This run uses the IHP SG13G2 PDK with a modified .lib file. The gates' delay, capacitance and power values were changed, so the results differ from those of the original IHP SG13G2. The other PDK files (.lef, .gds, wire RC) are unchanged.

**config.mk**
```make
export PLATFORM = ihp-sg13g2
export DESIGN_NAME = wb_grf
export DESIGN_NICKNAME = d
export VERILOG_FILES = /design/src/rtl/mips_pkg.sv /design/src/rtl/wb_sel_dec.sv /design/src/rtl/wb_grf.sv
export SDC_FILE = /design/constraint.sdc
export NUM_CORES = 2
export LEC_CHECK = 0
export ABC_AREA = 1
export BUFFER_PORTS_ARGS = -buffer_cell sg13g2_buf_2
export CORE_AREA = 25 25 544 547
export DETAILED_ROUTE_END_ITERATION = 8
export DIE_AREA = 0 0 569 572
export LIB_FILES = /design/modified/sg13g2_stdcell_typ_1p20V_25C.lib
export PLACE_DENSITY = 0.6
export SLEW_MARGIN = 20
export SYNTH_ARGS = -nofsm -noshare
export SYNTH_HDL_FRONTEND = slang
export SYNTH_SLANG_ARGS = --single-unit
export TNS_END_PERCENT = 5
```
**constraint.sdc**
```tcl
create_clock -name clk -period 2.2 [get_ports clk]
set_input_delay 0.22 -clock clk [delete_from_list [all_inputs] [get_ports clk]]
set_output_delay 0.22 -clock clk [all_outputs]
set_load 0.02 [all_outputs]
```
**src/rtl/mips_pkg.sv**
```systemverilog
// Shared MIPS decode constants and types for the write-back stage.
// Optional build macro used by wb_grf: GRF_TRACE_EN (write trace printing).
package mips_pkg;

    localparam logic [5:0] OP_SPECIAL = 6'h00;
    localparam logic [5:0] OP_LW      = 6'h23;
    localparam logic [5:0] OP_LB      = 6'h20;
    localparam logic [5:0] OP_LBU     = 6'h24;
    localparam logic [5:0] OP_LH      = 6'h21;
    localparam logic [5:0] OP_LHU     = 6'h25;
    localparam logic [5:0] OP_JAL     = 6'h03;
    localparam logic [5:0] FUNCT_JALR = 6'h09;

    localparam int PKG_REG_AW = 5;

    typedef logic [PKG_REG_AW-1:0] reg_idx_t;

    typedef enum logic [1:0] {
        WB_ALU,
        WB_MEM,
        WB_LINK
    } wb_sel_t;

endpackage

```
**src/rtl/wb_sel_dec.sv**
```systemverilog
// Write-back source decode: maps the W-stage opcode/funct to a wb_sel_t.
module wb_sel_dec
    import mips_pkg::*;
(
    input  logic [5:0] op,
    input  logic [5:0] funct,
    output wb_sel_t    sel
);

    // Loads take memory data, jal/jalr take the link address, everything else the ALU result.
    always_comb begin
        sel = WB_ALU;
        case (op)
            OP_LW, OP_LB, OP_LBU, OP_LH, OP_LHU: sel = WB_MEM;
            OP_JAL:                              sel = WB_LINK;
            OP_SPECIAL: begin
                if (funct == FUNCT_JALR) begin
                    sel = WB_LINK;
                end
            end
            default:                             sel = WB_ALU;
        endcase
    end

endmodule

```
**src/rtl/wb_grf.sv**
```systemverilog
// W-stage write-back and 32x32 general register file with two bypassed read
// ports and a retired-instruction counter.
// Optional build macro: GRF_TRACE_EN prints one trace line per committed write.
module wb_grf
    import mips_pkg::*;
#(
    parameter int DATA_W   = 32,
    parameter int REG_AW   = 5,
    parameter int LINK_OFS = 8
) (
    input  logic              clk,
    input  logic              reset,
    input  logic [31:0]       W_inStr,
    input  logic [31:0]       W_PC,
    input  logic [REG_AW-1:0] W_writeReg,
    input  logic [DATA_W-1:0] W_dataOut,
    input  logic [DATA_W-1:0] W_result,
    input  logic [REG_AW-1:0] D_rs,
    input  logic [REG_AW-1:0] D_rt,
    output logic [DATA_W-1:0] D_rsData,
    output logic [DATA_W-1:0] D_rtData,
    output logic [DATA_W-1:0] W_writeData,
    output logic              W_we,
    output logic [31:0]       instret
);

    localparam int NREGS = 2 ** REG_AW;

    wb_sel_t           sel;
    logic [31:0]       link_addr;
    logic [DATA_W-1:0] regs [NREGS];
    logic [31:0]       instret_q;

    wb_sel_dec u_dec (
        .op    (W_inStr[31:26]),
        .funct (W_inStr[5:0]),
        .sel   (sel)
    );

    assign link_addr = W_PC + 32'(LINK_OFS);
    assign W_we      = (W_inStr != '0) && (W_writeReg != '0);
    assign instret   = instret_q;

    // Select the value committed (and forwarded) this cycle.
    always_comb begin
        W_writeData = W_result;
        case (sel)
            WB_MEM:  W_writeData = W_dataOut;
            WB_LINK: W_writeData = DATA_W'(link_addr);
            default: W_writeData = W_result;
        endcase
    end

    // Register array: async clear, one write per edge; entry 0 is never written.
    always_ff @(posedge clk or negedge reset) begin
        if (!reset) begin
            for (int unsigned i = 0; i < NREGS; i++) begin
                regs[i] <= '0;
            end
        end else if (W_we) begin
            regs[W_writeReg] <= W_writeData;
        end
    end

    // Retired-instruction counter: counts every non-bubble, wraps naturally.
    always_ff @(posedge clk or negedge reset) begin
        if (!reset) begin
            instret_q <= '0;
        end else if (W_inStr != '0) begin
            instret_q <= instret_q + 32'd1;
        end
    end

    // Read port 1: index 0 reads zero, then same-cycle bypass, then stored value.
    always_comb begin
        D_rsData = regs[D_rs];
        if (D_rs == '0) begin
            D_rsData = '0;
        end else if (W_we && (D_rs == W_writeReg)) begin
            D_rsData = W_writeData;
        end
    end

    // Read port 2: same rule as port 1.
    always_comb begin
        D_rtData = regs[D_rt];
        if (D_rt == '0) begin
            D_rtData = '0;
        end else if (W_we && (D_rt == W_writeReg)) begin
            D_rtData = W_writeData;
        end
    end

`ifdef GRF_TRACE_EN
    // Write trace; $strobe defers printing until after the nonblocking update.
    always_ff @(posedge clk) begin
        if (reset && W_we) begin
            $strobe("@%h: $%d <= %h", W_PC, W_writeReg, W_writeData);
        end
    end
`endif

endmodule
```
**ihp-sg13g2_excerpts/config.mk**
```make
# Some lines of ihp-sg13g2/config.mk
# The design's config.mk overrides what is set with ?=.
export DONT_USE_CELLS += \
sg13g2_lgcp_1 \
sg13g2_sighold \
sg13g2_slgcp_1 \
sg13g2_dfrbp_2
export MIN_ROUTING_LAYER    ?= Metal2
export MAX_ROUTING_LAYER    ?= Metal5
```
**ihp-sg13g2_excerpts/tech.lef**
```lef
# Some lines of ihp-sg13g2/lef/sg13g2_tech.lef
LAYER Metal1
  TYPE ROUTING ;
  DIRECTION HORIZONTAL ;
  PITCH 0.42 ;
  WIDTH 0.16 ;
END Metal1
LAYER Metal2
  TYPE ROUTING ;
  DIRECTION VERTICAL ;
  PITCH 0.48 ;
  WIDTH 0.20 ;
END Metal2
LAYER Metal3
  TYPE ROUTING ;
  DIRECTION HORIZONTAL ;
  PITCH 0.42 ;
  WIDTH 0.20 ;
END Metal3
LAYER Metal4
  TYPE ROUTING ;
  DIRECTION VERTICAL ;
  PITCH 0.48 ;
  WIDTH 0.20 ;
END Metal4
LAYER Metal5
  TYPE ROUTING ;
  DIRECTION HORIZONTAL ;
  PITCH 0.42 ;
  WIDTH 0.20 ;
END Metal5
# Some lines of ihp-sg13g2/lef/sg13g2_stdcell.lef
SITE CoreSite
  CLASS CORE ;
  SIZE 0.48 BY 3.78 ;
END CoreSite
```
**ihp-sg13g2_excerpts/setRC.tcl**
```tcl
# Some lines of ihp-sg13g2/setRC.tcl
# Resistance in kohm and capacitance in pF, per um of wire. Final timing uses extracted values instead.
set_layer_rc -layer Metal2 -resistance 2.53519E-03 -capacitance 1.69121E-04
set_layer_rc -layer Metal3 -resistance 1.54329E-03 -capacitance 1.82832E-04
set_layer_rc -layer Metal4 -resistance 6.31424E-04 -capacitance 1.66454E-04
set_layer_rc -layer Metal5 -resistance 6.84051E-04 -capacitance 8.57431E-05
set_wire_rc -signal -resistance 2.07259E-03 -capacitance 1.73072E-04
set_wire_rc -clock -resistance 2.48603E-03 -capacitance 1.44812E-04
```
**ihp-sg13g2_excerpts/modified/cells.lib**
```liberty
/* Modified .lib (not the original IHP SG13G2 values) */
/* Excerpt of the modified library that the flow read. Cells: for some kinds of gate, the type with
   the most total area after synthesis. It also covers part of the worst setup path after synthesis.
   Some of that path's arcs have their delay table, with only the index points near the path's slews
   and loads. Further tables are examples, with their first few index points only. Other cells,
   attributes and tables are omitted. */
/* /design/modified/sg13g2_stdcell_typ_1p20V_25C.lib (modified) */
library (sg13g2_stdcell_typ_1p20V_25C) {
  delay_model : table_lookup;
  capacitive_load_unit (1,pf);
  leakage_power_unit : "1pW";
  time_unit : "1ns";
  voltage_unit : "1V";
  nom_voltage : 1.2;
  power_lut_template (POWER_7x7ds1) {
    variable_1 : input_transition_time;
    variable_2 : total_output_net_capacitance;
  }
  lu_table_template (TIMING_DELAY_7x7ds1) {
    variable_1 : input_net_transition;
    variable_2 : total_output_net_capacitance;
  }
  power_lut_template (passive_POWER_7x1ds1) {
    variable_1 : input_transition_time;
  }
  cell (sg13g2_a21oi_1) {
    area : 9.072;
    cell_leakage_power : 123.635;
    pin (Y) {
      direction : "output";
      function : "!((A1*A2)+B1)";
      timing () {
        related_pin : "A1";
        timing_sense : negative_unate;
        timing_type : combinational;
        cell_rise (TIMING_DELAY_7x7ds1) {
          index_1 ("0.0186, 0.0966");
          index_2 ("0.001, 0.0234, 0.039");
          values ( \
            "0.0314298, 0.119731, 0.180053", \
            "0.048674, 0.141479, 0.202085" \
          );
        }
      }
      internal_power () {
        related_pin : "B1";
        rise_power (POWER_7x7ds1) {
          index_1 ("0.0186, 0.0966");
          index_2 ("0.001, 0.0234, 0.039");
          values ( \
            "0.00213864, 0.00256534, 0.00252598", \
            "0.00208195, 0.00232801, 0.00237381" \
          );
        }
      }
    }
    pin (A1) {
      direction : "input";
      capacitance : 0.00259197;
    }
    pin (A2) {
      direction : "input";
      capacitance : 0.00262256;
    }
    pin (B1) {
      direction : "input";
      capacitance : 0.00247533;
    }
  }
  cell (sg13g2_and2_1) {
    area : 9.072;
    cell_leakage_power : 136.234;
    pin (X) {
      direction : "output";
      function : "(A*B)";
      timing () {
        related_pin : "A";
        timing_sense : positive_unate;
        timing_type : combinational;
        cell_rise (TIMING_DELAY_7x7ds1) {
          index_1 ("0.0186, 0.0966");
          index_2 ("0.001, 0.0234");
          values ( \
            "0.0623196, 0.126977", \
            "0.092578, 0.15815" \
          );
        }
      }
    }
    pin (A) {
      direction : "input";
      capacitance : 0.0021866;
    }
    pin (B) {
      direction : "input";
      capacitance : 0.00218106;
    }
  }
  cell (sg13g2_buf_1) {
    area : 7.2576;
    cell_leakage_power : 123.555;
    pin (X) {
      direction : "output";
      function : "A";
    }
    pin (A) {
      direction : "input";
      capacitance : 0.00185598;
    }
  }
  cell (sg13g2_buf_16) {
    area : 45.36;
    pin (X) {
      direction : "output";
      function : "A";
      timing () {
        related_pin : "A";
        timing_sense : positive_unate;
        timing_type : combinational;
        cell_fall (TIMING_DELAY_7x7ds1) {
          index_1 ("0.0186, 0.0966, 0.174");
          index_2 ("0.001, 0.3744");
          values ( \
            "0.0725913, 0.148994", \
            "0.115181, 0.193071", \
            "0.143458, 0.223697" \
          );
        }
      }
    }
    pin (A) {
      direction : "input";
      capacitance : 0.0139809;
    }
  }
  cell (sg13g2_dfrbpq_1) {
    area : 48.9888;
    cell_leakage_power : 408.413;
    pin (Q) {
      direction : "output";
      function : "IQ";
      timing () {
        related_pin : "CLK";
        timing_sense : non_unate;
        timing_type : rising_edge;
        cell_rise (TIMING_DELAY_7x7ds1) {
          index_1 ("0.0186, 0.0966");
          index_2 ("0.001, 0.0234");
          values ( \
            "0.164128, 0.232634", \
            "0.203577, 0.272687" \
          );
        }
      }
    }
    pin (CLK) {
      direction : "input";
      capacitance : 0.00252041;
      internal_power () {
        rise_power (passive_POWER_7x1ds1) {
          index_1 ("0.0186, 0.0966, 0.174");
          values ( \
            "0.0113782, 0.0109803, 0.0110075" \
          );
        }
      }
    }
    pin (D) {
      direction : "input";
      capacitance : 0.00129185;
    }
    pin (RESET_B) {
      direction : "input";
      capacitance : 0.00462886;
    }
    ff (IQ,IQN) {
      clear : "RESET_B'";
      clocked_on : "CLK";
      next_state : "D";
    }
  }
  cell (sg13g2_inv_1) {
    area : 5.4432;
    cell_leakage_power : 62.3732;
    pin (Y) {
      direction : "output";
      function : "!(A)";
    }
    pin (A) {
      direction : "input";
      capacitance : 0.00286745;
    }
  }
  cell (sg13g2_inv_2) {
    area : 7.2576;
    pin (Y) {
      direction : "output";
      function : "!(A)";
      timing () {
        related_pin : "A";
        timing_sense : negative_unate;
        timing_type : combinational;
        cell_rise (TIMING_DELAY_7x7ds1) {
          index_1 ("0.174, 0.3294");
          index_2 ("0.001, 0.0468, 0.078");
          values ( \
            "0.0260357, 0.100866, 0.132605", \
            "0.0317988, 0.133615, 0.1736" \
          );
        }
      }
    }
    pin (A) {
      direction : "input";
      capacitance : 0.00567488;
    }
  }
  cell (sg13g2_mux2_1) {
    area : 18.144;
    cell_leakage_power : 261.119;
    pin (X) {
      direction : "output";
      function : "(!S*A0)+(S*A1)";
      timing () {
        related_pin : "A0";
        timing_sense : positive_unate;
        timing_type : combinational;
        cell_rise (TIMING_DELAY_7x7ds1) {
          index_1 ("0.0186, 0.0966, 0.174");
          index_2 ("0.001, 0.0234, 0.039");
          values ( \
            "0.049768, 0.0942547, 0.122218", \
            "0.0721395, 0.116836, 0.14486", \
            "0.0873632, 0.132622, 0.160736" \
          );
        }
      }
    }
    pin (A0) {
      direction : "input";
      capacitance : 0.00261372;
    }
    pin (A1) {
      direction : "input";
      capacitance : 0.00271153;
    }
    pin (S) {
      direction : "input";
      capacitance : 0.00474729;
    }
  }
  cell (sg13g2_nand2_1) {
    area : 7.2576;
    cell_leakage_power : 98.3072;
    pin (Y) {
      direction : "output";
      function : "!(A*B)";
    }
    pin (A) {
      direction : "input";
      capacitance : 0.0031168;
    }
    pin (B) {
      direction : "input";
      capacitance : 0.00321637;
    }
  }
  cell (sg13g2_nand4_1) {
    area : 10.8864;
    pin (Y) {
      direction : "output";
      function : "!(A*B*C*D)";
      timing () {
        related_pin : "D";
        timing_sense : negative_unate;
        timing_type : combinational;
        cell_fall (TIMING_DELAY_7x7ds1) {
          index_1 ("0.0186, 0.0966");
          index_2 ("0.001, 0.0234, 0.039");
          values ( \
            "0.0779789, 0.245237, 0.360433", \
            "0.102266, 0.272586, 0.388121" \
          );
        }
      }
    }
    pin (A) {
      direction : "input";
      capacitance : 0.00310071;
    }
    pin (B) {
      direction : "input";
      capacitance : 0.00325117;
    }
    pin (C) {
      direction : "input";
      capacitance : 0.0032714;
    }
    pin (D) {
      direction : "input";
      capacitance : 0.00323929;
    }
  }
  cell (sg13g2_nor2_1) {
    area : 7.2576;
    cell_leakage_power : 63.0219;
    pin (Y) {
      direction : "output";
      function : "!(A+B)";
      timing () {
        related_pin : "B";
        timing_sense : negative_unate;
        timing_type : combinational;
        cell_fall (TIMING_DELAY_7x7ds1) {
          index_1 ("0.0186, 0.0966, 0.174");
          index_2 ("0.001, 0.0234, 0.039");
          values ( \
            "0.024352, 0.0818521, 0.120114", \
            "0.0479481, 0.132957, 0.174482", \
            "0.0605434, 0.171114, 0.219989" \
          );
        }
      }
    }
    pin (A) {
      direction : "input";
      capacitance : 0.00310149;
    }
    pin (B) {
      direction : "input";
      capacitance : 0.00297744;
    }
  }
  cell (sg13g2_o21ai_1) {
    area : 9.072;
    cell_leakage_power : 105.111;
    pin (Y) {
      direction : "output";
      function : "!((A1+A2)*B1)";
      timing () {
        related_pin : "A1";
        timing_sense : negative_unate;
        timing_type : combinational;
        cell_rise (TIMING_DELAY_7x7ds1) {
          index_1 ("0.0186, 0.0966");
          index_2 ("0.001, 0.0234");
          values ( \
            "0.0681783, 0.2281", \
            "0.0972553, 0.261153" \
          );
        }
      }
      internal_power () {
        related_pin : "B1";
        rise_power (POWER_7x7ds1) {
          index_1 ("0.0186, 0.0966");
          index_2 ("0.001, 0.0234, 0.039");
          values ( \
            "0.00138091, 0.00179967, 0.00179346", \
            "0.00125586, 0.00160722, 0.00163899" \
          );
        }
      }
    }
    pin (A1) {
      direction : "input";
      capacitance : 0.00300068;
    }
    pin (A2) {
      direction : "input";
      capacitance : 0.00297313;
    }
    pin (B1) {
      direction : "input";
      capacitance : 0.00285657;
    }
  }
  cell (sg13g2_or2_1) {
    area : 9.072;
    cell_leakage_power : 124.087;
    pin (X) {
      direction : "output";
      function : "(A+B)";
      timing () {
        related_pin : "A";
        timing_sense : positive_unate;
        timing_type : combinational;
        cell_rise (TIMING_DELAY_7x7ds1) {
          index_1 ("0.0186, 0.0966");
          index_2 ("0.001, 0.0234");
          values ( \
            "0.045657, 0.0990962", \
            "0.0757596, 0.129623" \
          );
        }
      }
    }
    pin (A) {
      direction : "input";
      capacitance : 0.00207375;
    }
    pin (B) {
      direction : "input";
      capacitance : 0.00192958;
    }
  }
  cell (sg13g2_xnor2_1) {
    area : 14.5152;
    cell_leakage_power : 212.296;
    pin (Y) {
      direction : "output";
      function : "!(A^B)";
      timing () {
        related_pin : "A";
        timing_sense : non_unate;
        timing_type : combinational;
        cell_rise (TIMING_DELAY_7x7ds1) {
          index_1 ("0.0186, 0.0966");
          index_2 ("0.001, 0.0234");
          values ( \
            "0.0484125, 0.165909", \
            "0.0729246, 0.194539" \
          );
        }
      }
    }
    pin (A) {
      direction : "input";
      capacitance : 0.00618397;
    }
    pin (B) {
      direction : "input";
      capacitance : 0.00559714;
    }
  }
}
```
The following results are with the modified .lib, not the original.
==> After elaboration in Yosys (flattened, before gate mapping) <==
Cells that the tools add are included.
{ "word_totals": {"regBits": 1056, "latch_bits": 0, "mem_bits_rw": 0, "mem_bits_ro": 0, "in_bits": 145, "output_inout_bits": 129, "n_memories": 0} }
{ "op_classes": {"add_sub_neg": 2, "multipliers": 0, "div": 0, "magnitude_cmp": 4, "n_eq_ne": 11, "shift": 0, "mux": 16, "bitwise": 3, "reduce_logical": 10} }
{ "op_table": {"columns": ["operator", "n"], "rows": [
  ["$bwmux W1024", 1],
  ["$bmux W32 S5", 2],
  ["$mux W32", 9],
  ["$demux W32 S5", 1],
  ["$pmux W32 S2", 1],
  ["$add A32 B1 Y32 const B", 1],
  ["$add A32 B4 Y32 const B", 1],
  ["$reduce_bool A32 Y1", 1],
  ["$eq A6 B6 Y1 const B", 5],
  ["$ge A6 B6 Y1 const B", 3],
  ["$not A5 Y6", 3],
  ["$eq A5 B5 Y1", 2],
  ["$logic_not A5 Y1", 2],
  ["$eq A6 B2 Y1 const B", 1],
  ["$eq A6 B4 Y1 const B", 1],
  ["$logic_not A6 Y1", 1],
  ["$lt A6 B1 Y1 const B", 1],
  ["$pmux W2 S3", 1],
  ["$reduce_bool A5 Y1", 1],
  ["$reduce_or A5 Y1", 1],
  ["$logic_and A1 B1 Y1", 4],
  ["$eq A2 B1 Y1 const B", 1],
  ["$eq A2 B2 Y1 const B", 1],
  ["$mux W2", 1]
]} }

==> Longest topological paths before layout <==
{ "logic_depth": {"ltp_word": 7, "mapped_depth": 19, "mapped_depth_nobuf": 19} }

==> Hierarchy <==
A second synthesis with hierarchy kept.
{ "unflattened": {"cells_unflattened": 7975, "area_unflattened_um2": 108295.3} }
{ "modules_own_cells": {"columns": ["mod", "instances", "cells_each", "area_each_um2", "seq_area_each_um2"], "rows": [
  ["wb_grf", 1, 7955, 108135.7, 50164.5],
  ["wb_sel_dec", 1, 20, 159.7, 0.0]
]} }

==> Worst setup path before layout <==
No wires, ideal clock.
{ "synth_path": {"path_type": "input-to-output", "from": "in W_PC[5]", "to": "out D_rsData[30]", "arrival_ns": 1.829, "required_time_ns": 1.980, "setup_slack_ns": 0.151, "cell_stages": 18, "path_buffers": 4, "path_cell_list": "buf_4 -> nand4_1 -> inv_2 -> nand4_1 -> nor2b_2 -> nand4_1 -> nor2b_2 -> buf_8 -> nand4_1 -> nor2b_2 -> nand2_2 -> nor2b_2 -> nor2_1 -> inv_1 -> a21oi_2 -> buf_8 -> buf_16 -> a21oi_1"} }
{ "synth_via": {"elab_chain_cells": 4} }
{ "synth_lines": {"columns": ["item", "line_no", "source"], "rows": [
  ["start, declared", "wb_grf.sv:14", "input logic [31:0] W_PC,"],
  ["$add A32 B4 Y32", "wb_grf.sv:40", "assign link_addr = W_PC + 32'(LINK_OFS);"],
  ["$pmux W32 S2", "wb_grf.sv:47", "case (sel)"],
  ["$mux W32", "wb_grf.sv:79", "end else if (W_we && (D_rs == W_writeReg)) begin"],
  ["$mux W32", "wb_grf.sv:77", "if (D_rs == '0) begin"],
  ["end, declared", "wb_grf.sv:20", "output logic [DATA_W-1:0] D_rsData,"]
]} }
No other way between the ends.

==> Worst setup path in the final report <==
{ "layout_path": {"from": "in D_rt[2]", "to": "out D_rtData[29]"} }
{ "layout_via": {"elab_chain_cells": 6, "word_cells_on_any_way": 9} }
{ "layout_lines": {"columns": ["item", "line_no", "source"], "rows": [
  ["start, declared", "wb_grf.sv:19", "input logic [REG_AW-1:0] D_rt,"],
  ["$not A5 Y6 (not written as such)", "wb_grf.sv:86", "D_rtData = regs[D_rt];"],
  ["$bmux W32 S5", "wb_grf.sv:86", null],
  ["$mux W32 (not written as such) (2 in a row)", "wb_grf.sv:86", null],
  ["$mux W32", "wb_grf.sv:89", "end else if (W_we && (D_rt == W_writeReg)) begin"],
  ["$mux W32 (*)", "wb_grf.sv:87", "if (D_rt == '0) begin"],
  ["end, declared", "wb_grf.sv:21", "output logic [DATA_W-1:0] D_rtData,"]
]} }
Mark *: on every way between the ends. The rest lies on a longest branch, timed or not. The select of a mux whose other input is x is not followed.

==> Use of the excerpt's cells after synthesis <==
{ "synth_cells_by_type": {"columns": ["cell_type", "n", "area_um2"], "rows": [
  ["dfrbpq_1", 1024, 50164.5],
  ["a21oi_1", 1689, 15322.6],
  ["o21ai_1", 778, 7058.0],
  ["nor2_1", 969, 7032.6],
  ["buf_1", 710, 5152.9],
  ["nand2_1", 641, 4652.1],
  ["inv_1", 717, 3902.8],
  ["buf_16", 18, 816.5],
  ["mux2_1", 32, 580.6],
  ["nand4_1", 37, 402.8],
  ["and2_1", 44, 399.2],
  ["xnor2_1", 23, 333.8],
  ["or2_1", 5, 45.4],
  ["inv_2", 1, 7.3],
  ["other types (20)", 1030, 11125.8],
  ["all cells", 7718, 106996.9]
]} }

==> Worst setup path after synthesis, arc by arc <==
No wires, ideal clock.
{ "synth_path_start": {"path_type": "input-to-output", "input_arrival_ns": 0.2200} }
{ "synth_arcs": {"columns": ["cell_type", "pins", "edges", "input_transition_ns", "fanout", "load_cap_pF", "arc_delay_ns"], "rows": [
  ["buf_4", "A to X", "rise to rise", 0.0000, 4, 0.0156, 0.0837],
  ["nand4_1", "D to Y", "rise to fall", 0.0371, 3, 0.0140, 0.1816],
  ["inv_2", "A to Y", "fall to rise", 0.1757, 1, 0.0031, 0.0296],
  ["nand4_1", "A to Y", "rise to fall", 0.0250, 2, 0.0084, 0.1118],
  ["nor2b_2", "A to Y", "fall to rise", 0.1228, 4, 0.0114, 0.1010],
  ["nand4_1", "A to Y", "rise to fall", 0.0900, 2, 0.0084, 0.1342],
  ["nor2b_2", "A to Y", "fall to rise", 0.1276, 1, 0.0071, 0.0854],
  ["buf_8", "A to X", "rise to rise", 0.0730, 5, 0.0153, 0.1011],
  ["nand4_1", "A to Y", "rise to fall", 0.0274, 2, 0.0084, 0.1126],
  ["nor2b_2", "A to Y", "fall to rise", 0.1216, 4, 0.0154, 0.1159],
  ["nand2_2", "A to Y", "rise to fall", 0.1061, 3, 0.0141, 0.0804],
  ["nor2b_2", "A to Y", "fall to rise", 0.0632, 3, 0.0087, 0.0741],
  ["nor2_1", "B to Y", "rise to fall", 0.0679, 1, 0.0028, 0.0453],
  ["inv_1", "A to Y", "fall to rise", 0.0330, 1, 0.0050, 0.0228],
  ["a21oi_2", "A1 to Y", "rise to fall", 0.0196, 1, 0.0069, 0.0328],
  ["buf_8", "A to X", "fall to fall", 0.0292, 7, 0.0517, 0.0989],
  ["buf_16", "A to X", "fall to fall", 0.0402, 10, 0.0264, 0.0896],
  ["a21oi_1", "A1 to Y", "fall to rise", 0.0249, 1, 0.0200, 0.1080]
]} }
{ "synth_path_end": {"arrival_ns": 1.8290, "required_time_ns": 1.9800, "setup_slack_ns": 0.1510} }

The following results are with the modified .lib, not the original.
==> flow_metrics.tcl <==
set metrics [dict create \
    die_area_um2 325000 \
    grt_overflow 0 \
    status "complete, but fails checks" \
    hold_class "input pin to flip-flop" \
    ys_seq_elements 1024 \
    power_leakage_nw 13900 \
    reg2reg_slack_ns 0.26 \
    fin_crit_sh 1.05 \
    violations "fanout limit, setup timing" \
    antenna_found_initial 3 \
    cp_data_required_time_ns 1.98 \
    cp-endpoint "D_rtData[29]" \
    grt_pass1_wl_um 526000 \
    via_per_inst 7.04 \
    io_pins 274 \
    cap_violations 0 \
    synth_top_area_share 0.469 \
    tightest_slew_ns 0.588 \
    die_x_um 569 \
    crit_start "D_rt[2]" \
    path_max_fanout 8 \
    ir_worst_vdd_mv 12.6 \
    htreeDepth 5 \
    utilization 0.476 \
    power.total_mw 59.8 \
    synth.yosys.seq_area_share 0.469 \
    drv_fanout 1 \
    path_clk_slew_ns 0.03 \
    syn_area_um2 107000 \
    hold_viol 0 \
    gp_congestion 0.580 \
    pre_cts_slack_ns -0.409 \
    rsz0062_at_grt "true" \
    dr.pass1.iters 7 \
    coreArea_um2 268000 \
    clk_latency_ns 0.49 \
    synth_cell_types 34 \
    drive_above_1_share 0.148 \
    synth_area_leader_cell "dfrbpq_1" \
    synth_cells 7718 \
    syn_avg_cell_area_um2 13.9 \
    numCtsBuffers 178 \
    finalWirelength_um 379000 \
    min-delay-start "W_result[23]" \
    max_freq_mhz 434 \
    p_per_area_nw_per_um2 468 \
    min_period_ns 2.30 \
    end_kind "output port" \
    synth_area_leaders "dfrbpq_1 (47%), a21oi_1 (14%), o21ai_1 (6.6%)" \
    die_h_um 572 \
    rr_startpoint "instret[3]" \
    slew-limit-headroom 0.766 \
    drv_slew 0 \
    synth_flop_cell "dfrbpq_1" \
    n_fill_cell 16100 \
    ys_top_cells_by_count "a21oi_1 (1689), dfrbpq_1 (1024), nor2_1 (969)" \
    clock_sinks 1024 \
    tns_ns -1.06 \
    io_buffers 273 \
    drcViolationCount 0 \
    tap_cells 0 \
    crit_path_start_kind "input pin" \
    dp_hpwl_um 300000 \
    grt_max_degree 17 \
    fin_hold_ws_ns 0.0991 \
    synth_nets 7863 \
    start_util 0.399 \
    ctsRootBufferMaster "buf_16" \
    cts_tree "done" \
    avgRoutedWirePerCell_um 40.8 \
    num_vias 65200 \
    r2r-end "instret[26]" \
    synth_most_common_cell "a21oi_1" \
    postRouteAntennaNets 0 \
    grtUsageTotal 0.145 \
    ys_warn_count 1 \
    cp.arrival_ns 2.08 \
    rr_worst_depth 11 \
    grt_pass1_vias 61600 \
    setup_violations 23 \
    areaGrowthSynthToFinish_pct 19.4 \
    clk_path_buf_depth 4 \
    detail_route.iter0.violations 6123 \
    rows 137 \
    finalClockSkew_ns 0.0195 \
    crit_type "input pin to output port" \
    layout.nets 9411 \
    fin_ws_ns -0.103 \
]
==> worst max-delay path: stages <==
cell and delay, ns:
buf_2 0.18, buf_4 0.20, buf_4 0.18, buf_2 0.20, buf_1 0.22, o21ai_1 0.11, a21oi_1 0.05, a21oi_1 0.06
nand2_1 0.05, a21oi_1 0.07, nor4_1 0.27, a21oi_2 0.12, buf_8 0.13
==> placed cells by master, fill, tap and decap left out, types with 9 or more instances in the layout <==
cell           Yosys  layout
a21o_1             9       9
dlygate4sd3_1      0      10
nor2b_1           26      23
nand3b_1          11      11
and2_1            44      43
nand3_1          250     250
nand2_1          641     640
nor2_2             0       9
xor2_1            14      14
nand4_1           37      37
xnor2_1           23      23
nor2_1           969     960
inv_1            717     709
inv_2              1      11
and3_1            11      11
nor3_1            31      25
o21ai_1          778     778
a221oi_1          64      64
buf_4              8      66
mux2_1            32      32
a21oi_1         1689    1666
a22oi_1          291     291
a21oi_2           91     114
buf_1            710    1107
dfrbpq_1        1024    1024
buf_2             41     906
nor2b_2            7      10
nand2b_1         143     143
nor4_1            18      12
buf_16            18     183
buf_8              7      60
==> worst min path at each step <==
stage               slack, ns  depth (start not counted)   endpoint
floorplan                0.25                          2  regs[289]
global placement         0.26                          2  regs[576]
detailed placement       0.26                          2  regs[165]
CTS                     0.001                          6   regs[56]
global route            0.008                          6  regs[503]
finish                    0.1                          6  regs[503]
==> power breakdown <==
group / switching (mW) / total (mW) / internal, mW
clock: 5.74 / 17.9 / 12.1
sequential: 2.08 / 33.2 / 31.1
combinational: 5.44 / 8.67 / 3.24
==> metal layers <==
metal   routed length, um  global-route usage  vias to the layer above
Metal1                  -                   -                    29800
Metal3             179000               0.249                     3937
Metal2             159000               0.313                    31300
Metal4              36800              0.0198                      185
Metal5               3320             0.00324                        -
==> area by class of cell <==
| class | count | area (um2) | share of cell area |
|---|---|---|---|
| antenna | 1 | 5.44 | 0.0000426 |
| inverter | 719 | 3940 | 0.0308 |
| multi-input combinational | 5191 | 46600 | 0.365 |
| clock buffer | 180 | 8160 | 0.0639 |
| timing repair buffer | 2152 | 18900 | 0.148 |
| sequential | 1024 | 50200 | 0.393 |
| clock inverter | 2 | 10.9 | 0.0000852 |
==> per-stage QoR <==
step	instance area [um2]	cells
floorplan	107000	7718
global route	128000	9269
finish	128000	9269
detailed placement	118000	9056
CTS	127000	9257
global placement	118000	9055
==> timing repair <==
item,4_1_cts,5_1_grt
pin swaps,13,16
hold buffers,6,4
endpoints found under the setup margin,82,104
resized for setup,114,172
setup buffers,13,7
hold endpoints to repair,8,9
==> cell families after synthesis <==
family                    synth area share
AOI/OAI and AO/OA                    0.261
buffers and inverters               0.0985
xor gates and xnor gates           0.00502
and+or+nand+nor                      0.161
DFF                                  0.469
muxes                              0.00543
==> flip-flops by register name, indices dropped and copies added, names as in the netlist <==
| name | flops |
|---|---|
| instret | 32 |
| regs | 992 |
Power figures use the tool's default switching activity.
